[src/rtl/param_cpu_core_if.sv]
// Instruction-fetch handshake between the core and its instruction memory.
// The core holds req/addr until valid is returned; rdata is qualified by valid.
interface param_cpu_core_if #(
    parameter int PC_W    = 8,
    parameter int INSTR_W = 15
);
    logic               imem_req;
    logic [PC_W-1:0]    imem_addr;
    logic               imem_valid;
    logic [INSTR_W-1:0] imem_rdata;

    modport master (output imem_req, output imem_addr, input imem_valid, input imem_rdata);
    modport slave  (input imem_req, input imem_addr, output imem_valid, output imem_rdata);
endinterface

[src/rtl/param_cpu_core.sv]
// Parametrised multi-cycle CPU core: FETCH/EXEC/HALT state machine, one
// instruction per fetch handshake, N/C/Z flags and a debug register read port.
module param_cpu_core #(
    parameter int  DATA_W  = 8,
    parameter int  NREGS   = 8,
    parameter int  PC_W    = 8,
    parameter int  IMM_W   = 8,
    localparam int RA_W    = $clog2(NREGS),
    localparam int INSTR_W = 4 + RA_W + IMM_W
) (
    input  logic              clk,
    input  logic              reset_n,
    param_cpu_core_if.master  imem,
    output logic [PC_W-1:0]   pc,
    output logic              retire,
    output logic              illegal,
    output logic              halted,
    output logic [2:0]        flags,
    input  logic [RA_W-1:0]   dbg_raddr,
    output logic [DATA_W-1:0] dbg_rdata
);
    typedef enum logic [1:0] {S_FETCH, S_EXEC, S_HALT} state_t;

    state_t                         state_q, state_d;
    logic                           req_q, req_d;
    logic [INSTR_W-1:0]             ir_q, ir_d;
    logic [PC_W-1:0]                pc_q, pc_d;
    logic [NREGS-1:0][DATA_W-1:0]   regs_q, regs_d;
    logic [2:0]                     flags_q, flags_d;
    logic                           retire_q, retire_d;
    logic                           illegal_q, illegal_d;
    logic                           halted_q, halted_d;

    logic [3:0]                     op;
    logic [RA_W-1:0]                rd, rs;
    logic [IMM_W-1:0]               imm;
    logic [DATA_W+IMM_W-1:0]        imm_wide;
    logic [DATA_W-1:0]              a, b, res;
    logic [DATA_W:0]                sum, dif;
    logic [2*DATA_W-1:0]            prod;
    logic                           carry, wr_en, flag_en, take_jmp, is_halt, is_ill;

    assign op       = ir_q[INSTR_W-1 -: 4];
    assign rd       = ir_q[IMM_W +: RA_W];
    assign imm      = ir_q[IMM_W-1:0];
    assign rs       = imm[RA_W-1:0];
    assign imm_wide = {{DATA_W{1'b0}}, imm};
    assign a        = regs_q[rd];
    assign b        = regs_q[rs];
    assign sum      = {1'b0, a} + {1'b0, b};
    assign dif      = {1'b0, a} - {1'b0, b};
    assign prod     = {{DATA_W{1'b0}}, a} * {{DATA_W{1'b0}}, b};

    // Decode is evaluated every cycle but only acted on in EXEC.
    always_comb begin
        res      = '0;
        carry    = 1'b0;
        wr_en    = 1'b0;
        flag_en  = 1'b0;
        take_jmp = 1'b0;
        is_halt  = 1'b0;
        is_ill   = 1'b0;
        case (op)
            4'h0: begin res = sum[DATA_W-1:0]; carry = sum[DATA_W]; wr_en = 1'b1; flag_en = 1'b1; end
            4'h1: begin res = dif[DATA_W-1:0]; carry = dif[DATA_W]; wr_en = 1'b1; flag_en = 1'b1; end
            4'h2: begin
                res = prod[DATA_W-1:0]; carry = |prod[2*DATA_W-1:DATA_W];
                wr_en = 1'b1; flag_en = 1'b1;
            end
            4'h3: begin res = a & b; wr_en = 1'b1; flag_en = 1'b1; end
            4'h4: begin res = a | b; wr_en = 1'b1; flag_en = 1'b1; end
            4'h5: begin res = a ^ b; wr_en = 1'b1; flag_en = 1'b1; end
            4'h6: begin res = ~a;    wr_en = 1'b1; flag_en = 1'b1; end
            4'h7: begin res = b;     wr_en = 1'b1; end
            4'h8: begin res = imm_wide[DATA_W-1:0]; wr_en = 1'b1; end
            4'h9: begin res = dif[DATA_W-1:0]; carry = dif[DATA_W]; flag_en = 1'b1; end
            4'hA: take_jmp = 1'b1;
            4'hB: take_jmp = flags_q[0];
            4'hC: take_jmp = ~flags_q[0];
            4'hF: is_halt = 1'b1;
            default: is_ill = 1'b1;
        endcase
    end

    always_comb begin
        state_d   = state_q;
        req_d     = 1'b0;
        ir_d      = ir_q;
        pc_d      = pc_q;
        regs_d    = regs_q;
        flags_d   = flags_q;
        retire_d  = 1'b0;
        illegal_d = 1'b0;
        halted_d  = halted_q;
        case (state_q)
            S_FETCH: begin
                // req_q is low for the first cycle out of reset, so valid is ignored then.
                req_d = 1'b1;
                if (req_q && imem.imem_valid) begin
                    ir_d    = imem.imem_rdata;
                    state_d = S_EXEC;
                    req_d   = 1'b0;
                end
            end
            S_EXEC: begin
                retire_d  = 1'b1;
                illegal_d = is_ill;
                if (wr_en)   regs_d[rd] = res;
                if (flag_en) flags_d = {res[DATA_W-1], carry, res == '0};
                if (is_halt) begin
                    state_d  = S_HALT;
                    halted_d = 1'b1;
                end else begin
                    state_d = S_FETCH;
                    req_d   = 1'b1;
                    pc_d    = take_jmp ? imm[PC_W-1:0] : pc_q + PC_W'(1);
                end
            end
            default: ;
        endcase
    end

    always_ff @(posedge clk or negedge reset_n) begin
        if (!reset_n) begin
            state_q   <= S_FETCH;
            req_q     <= 1'b0;
            ir_q      <= '0;
            pc_q      <= '0;
            regs_q    <= '0;
            flags_q   <= '0;
            retire_q  <= 1'b0;
            illegal_q <= 1'b0;
            halted_q  <= 1'b0;
        end else begin
            state_q   <= state_d;
            req_q     <= req_d;
            ir_q      <= ir_d;
            pc_q      <= pc_d;
            regs_q    <= regs_d;
            flags_q   <= flags_d;
            retire_q  <= retire_d;
            illegal_q <= illegal_d;
            halted_q  <= halted_d;
        end
    end

    assign imem.imem_req  = req_q;
    assign imem.imem_addr = pc_q;
    assign pc             = pc_q;
    assign retire         = retire_q;
    assign illegal        = illegal_q;
    assign halted         = halted_q;
    assign flags          = flags_q;
    assign dbg_rdata      = regs_q[dbg_raddr];
endmodule

[src/flat_wrapper.sv]
// flat-port wrapper written by rule: the top's interface ports become plain ports
module param_cpu_core_flat 
#(
    parameter int  DATA_W  = 8,
    parameter int  NREGS   = 8,
    parameter int  PC_W    = 8,
    parameter int  IMM_W   = 8,
    localparam int RA_W    = $clog2(NREGS),
    localparam int INSTR_W = 4 + RA_W + IMM_W
)
  (clk, reset_n, pc, retire, illegal, halted, flags, dbg_raddr, dbg_rdata, imem_imem_req, imem_imem_addr, imem_imem_valid, imem_imem_rdata);
  param_cpu_core_if #(.PC_W(PC_W), .INSTR_W(15)) imem_i ();
  input  logic clk;
  input  logic reset_n;
  output logic [PC_W-1:0] pc;
  output logic retire;
  output logic illegal;
  output logic halted;
  output logic [2:0] flags;
  input  logic [RA_W-1:0] dbg_raddr;
  output logic [DATA_W-1:0] dbg_rdata;
  output wire logic [$bits(imem_i.imem_req)-1:0] imem_imem_req;
  output wire logic [$bits(imem_i.imem_addr)-1:0] imem_imem_addr;
  input wire logic [$bits(imem_i.imem_valid)-1:0] imem_imem_valid;
  input wire logic [$bits(imem_i.imem_rdata)-1:0] imem_imem_rdata;
  assign imem_imem_req = imem_i.imem_req;
  assign imem_imem_addr = imem_i.imem_addr;
  assign imem_i.imem_valid = imem_imem_valid;
  assign imem_i.imem_rdata = imem_imem_rdata;
  param_cpu_core #(.DATA_W(DATA_W), .NREGS(NREGS), .PC_W(PC_W), .IMM_W(IMM_W)) u_core (.clk(clk), .reset_n(reset_n), .imem(imem_i), .pc(pc), .retire(retire), .illegal(illegal), .halted(halted), .flags(flags), .dbg_raddr(dbg_raddr), .dbg_rdata(dbg_rdata));
endmodule
[config.mk]
export PLATFORM = ihp-sg13g2
export DESIGN_NAME = param_cpu_core_flat
export DESIGN_NICKNAME = d
export VERILOG_FILES = /design/src/rtl/param_cpu_core_if.sv /design/src/rtl/param_cpu_core.sv /design/src/flat_wrapper.sv
export SDC_FILE = /design/constraint.sdc
export NUM_CORES = 1
export LEC_CHECK = 0
export BUFFER_PORTS_ARGS = -buffer_cell sg13g2_buf_2
export CORE_ASPECT_RATIO = 1.2
export CORE_MARGIN = 20
export CORE_UTILIZATION = 40
export CTS_CLUSTER_SIZE = 4
export DETAILED_ROUTE_END_ITERATION = 16
export HOLD_SLACK_MARGIN = 0.08
export PLACE_DENSITY_LB_ADDON = 0.15
export REMOVE_ABC_BUFFERS = 1
export SKIP_CTS_REPAIR_TIMING = 1
export SLEW_MARGIN = 40
export SYNTH_ARGS = -nofsm -noshare
export SYNTH_HDL_FRONTEND = slang
export SYNTH_SLANG_ARGS = --single-unit
[constraint.sdc]
create_clock -name clk -period 5.4 [get_ports clk]
set_clock_uncertainty 0.05 [all_clocks]
set_input_delay 0.27 -clock clk [delete_from_list [all_inputs] [get_ports clk]]
set_output_delay 0.27 -clock clk [all_outputs]
set_load 0.1 [all_outputs]
==> results.toml <==
[layout]
layout.cells.non_filler = 1228
final_cell_mix = "152 x nand2_1, 134 x o21ai_1, 105 x buf_1, 97 x nor2_1, 96 x dfrbpq_1"
insertedDiodeCount = 0
area_growth_pct = 6.161
final_common_cell = "nand2_1"
post-route-util_pct = 43.18
final_layout_size_suffix_gt1_share_pct = 6.678
n_fill_cell = 2542
layout.nets = 1251

[critical_path]
criticalPathCategory = "reg2reg"
path_buf_inv = 5
r2r-start = "u_core.ir_q[10]$_DFFE_PN0P_"
r2r_cells = 20
cp_top_family = "compound AO/OA/AOI/OAI gates"
arrival_ns = 4.14
path_max_fanout = 8
r2r_slack_ns = 1.35
path_cells = "buf_1 > buf_1 > buf_1 > or2_1 > a21oi_1 > nor4_2 > a221oi_1 > o21ai_1 > buf_1 > a221oi_1 > a221oi_1 > and4_1 > nand4_1 > xnor2_1 > or2_1 > nand2_1 > xor2_1 > a221oi_1 > buf_1 > a21oi_1"
crit_path_end_kind = "flip-flop"
crit_path_frequent_cell = "buf_1"
slowest_stage = "nor4_2"
start_kind = "flip-flop"
max_stage_delay_ns = 0.45
r2r_end = "u_core.regs_q[39]$_DFFE_PN0P_"
worstPathRequired_ns = 5.49

[synthesis]
synth_seq_cells = 96
synth_cells = 1164
syn_area_sq_mm = 0.01652
yosysWarnings = 1
synth-seq-area-share_pct = 28.47
yosysUniqueCellTypes = 37
synth-main-ff-cell = "dfrbpq_1"
postSynthAreaPerCell_sq_um = 14.19

[floorplanning]
rows = 58
initial_core_util_pct = 40.67
io-pin-count = 52
die-area_sq_mm = 0.05923
core_region_area_sq_mm = 0.04062
die_w_um = 225.5
die_h_um = 262.6
taps = 0

[place]
hpwl_um = 30900
portBuffers = 51
post-place-cells = 1205
gp_congestion = 0.4840

[status]
status = "complete, but fails checks"
failed_checks = "max-fanout violations"

[timing]
slew_viol_final = 0
fin_tns_setup_ns = 0
fmax_mhz = 246.9
final_hold_viol_count = 0
worst_pin_slew_ns = 0.7944
drv_fanout = 1
period_share_pct = 75.00
fin_crit_ns = 4.050
slew_headroom_pct = 68.32
rsz0062_at_grt = "false"
setup_viol = 0

[worst_hold_path]
hp-start = "imem_imem_rdata[9]"
hold_class = "in2reg"
min_path_cells = 3
min_to = "u_core.ir_q[9]$_DFFE_PN0P_"

[clock_network]
cts_tree = "built"
cts_sinks = 96
insertion_delay_ns = 0.30
cts_buffers = 17
h-tree-depth = 4
clockBufferDepth = 2
clk_pin_slew_ns = 0.03
clockRootBuffer = "buf_8"

[global_routing]
grt_max_degree = 17
antenna_found_initial = 0
grt_pass1_wl_um = 59990
gr-usage-all-layers_pct = 8.690
overflow = 0
grt_pass1_vias = 8695

[drt]
first_pass_iters = 5
ant_nets = 0
drc = 0
num_vias = 8756
routedWlPerCell_um = 31.78
drtIter0Drc = 603
wl_um = 39020
via_per_inst = 7.130

[run]
maxCapViolations = 0
[worst reg2reg max path: stages, from the launching register on]
cell	delay, ns
dfrbpq_1	0.32
buf_1	0.23
buf_1	0.19
buf_1	0.17
or2_1	0.12
a21oi_1	0.07
nor4_2	0.45
a221oi_1	0.15
o21ai_1	0.22
buf_1	0.20
a221oi_1	0.12
a221oi_1	0.11
and4_1	0.18
nand4_1	0.12
xnor2_1	0.14
or2_1	0.14
nand2_1	0.08
xor2_1	0.14
a221oi_1	0.35
buf_1	0.25
a21oi_1	0.10
[flip-flops by register name, summed over array words and instances, names as in the netlist]
| register | cells |
|---|---|
| u_core.regs_q | 64 |
| u_core.ir_q | 15 |
| u_core.imem.imem_addr | 8 |
| u_core.flags | 3 |
| u_core.state_q | 2 |
| u_core.halted | 1 |
| u_core.illegal | 1 |
| u_core.imem.imem_req | 1 |
| u_core.retire | 1 |
[stage by stage]
step	hold WS (ns)	setup slack, ns	instance area (sq um)
global route	0.08085	0.9867	17540
CTS	0.04135	1.350	17440
finish	0.1084	1.350	17540
global placement	0.2237	1.419	16690
detailed placement	0.2260	1.361	16690
floorplan	0.2308	1.594	15470
[per-layer routing]
layer | wire length, um | track usage (%)
Metal3 | 16610 | 13.30
Metal4 | 1755 | 0.1111
Metal2 | 20630 | 22.37
Metal5 | 31 | 0
[worst max-delay path by stage]
stage	start	endpoint	slack [ns]	cells past startpoint
floorplan	u_core.ir_q[10]$_DFFE_PN0P_	u_core.flags[0]$_DFFE_PN0P_	1.59	14
global placement	u_core.ir_q[10]$_DFFE_PN0P_	u_core.regs_q[39]$_DFFE_PN0P_	1.42	20
detailed placement	u_core.ir_q[10]$_DFFE_PN0P_	u_core.regs_q[39]$_DFFE_PN0P_	1.36	20
CTS	u_core.ir_q[10]$_DFFE_PN0P_	u_core.regs_q[55]$_DFFE_PN0P_	1.35	20
global route	u_core.ir_q[10]$_DFFE_PN0P_	u_core.regs_q[39]$_DFFE_PN0P_	0.99	20
finish	u_core.ir_q[10]$_DFFE_PN0P_	u_core.regs_q[39]$_DFFE_PN0P_	1.35	20
[kinds of logic after synthesis]
group | Yosys count | share of synthesized area [%]
flip-flops | 96 | 28.47
buffers and inverters | 146 | 7.435
XOR/XNOR | 85 | 7.468
AO/OA/AOI/OAI | 292 | 18.01
AND/OR/NAND/NOR | 447 | 23.15
multiplexers | 98 | 15.47
[cell usage after synthesis (all sizes together), types with 6 or more instances]
| master | number | area share (%) |
|---|---|---|
| or3 | 6 | 0.46 |
| inv | 31 | 1.1 |
| nor2 | 97 | 4.3 |
| a22oi | 25 | 1.6 |
| nand2b | 20 | 1.1 |
| nand2 | 155 | 6.9 |
| and4 | 6 | 0.53 |
| mux4 | 39 | 9.0 |
| nor3 | 23 | 1.3 |
| a221oi | 32 | 2.8 |
| and3 | 12 | 0.92 |
| xor2 | 24 | 2.1 |
| buf | 115 | 6.4 |
| nand3b | 13 | 1.0 |
| a21o | 22 | 1.7 |
| dfrbpq | 96 | 28 |
| o21ai | 134 | 7.4 |
| or2 | 12 | 0.66 |
| a21oi | 79 | 4.5 |
| xnor2 | 61 | 5.4 |
| nand4 | 8 | 0.53 |
| and2 | 24 | 1.3 |
| mux2 | 59 | 6.5 |
| nor2b | 22 | 1.2 |
| nor4 | 11 | 0.79 |
| nand3 | 34 | 1.9 |
[area by class of cell]
type / instances / area [sq um] / share of cell area (%)
Clock buffer: 17 / 749.3 / 4.272
Inverter: 31 / 174.2 / 0.9931
Multi-Input combinational cell: 922 / 10590 / 60.38
Sequential cell: 96 / 4703 / 26.81
Timing Repair Buffer: 162 / 1323 / 7.541
Power is not shown: default switching activity piles up to over one toggle a cycle in this logic, so the estimate is an artifact.
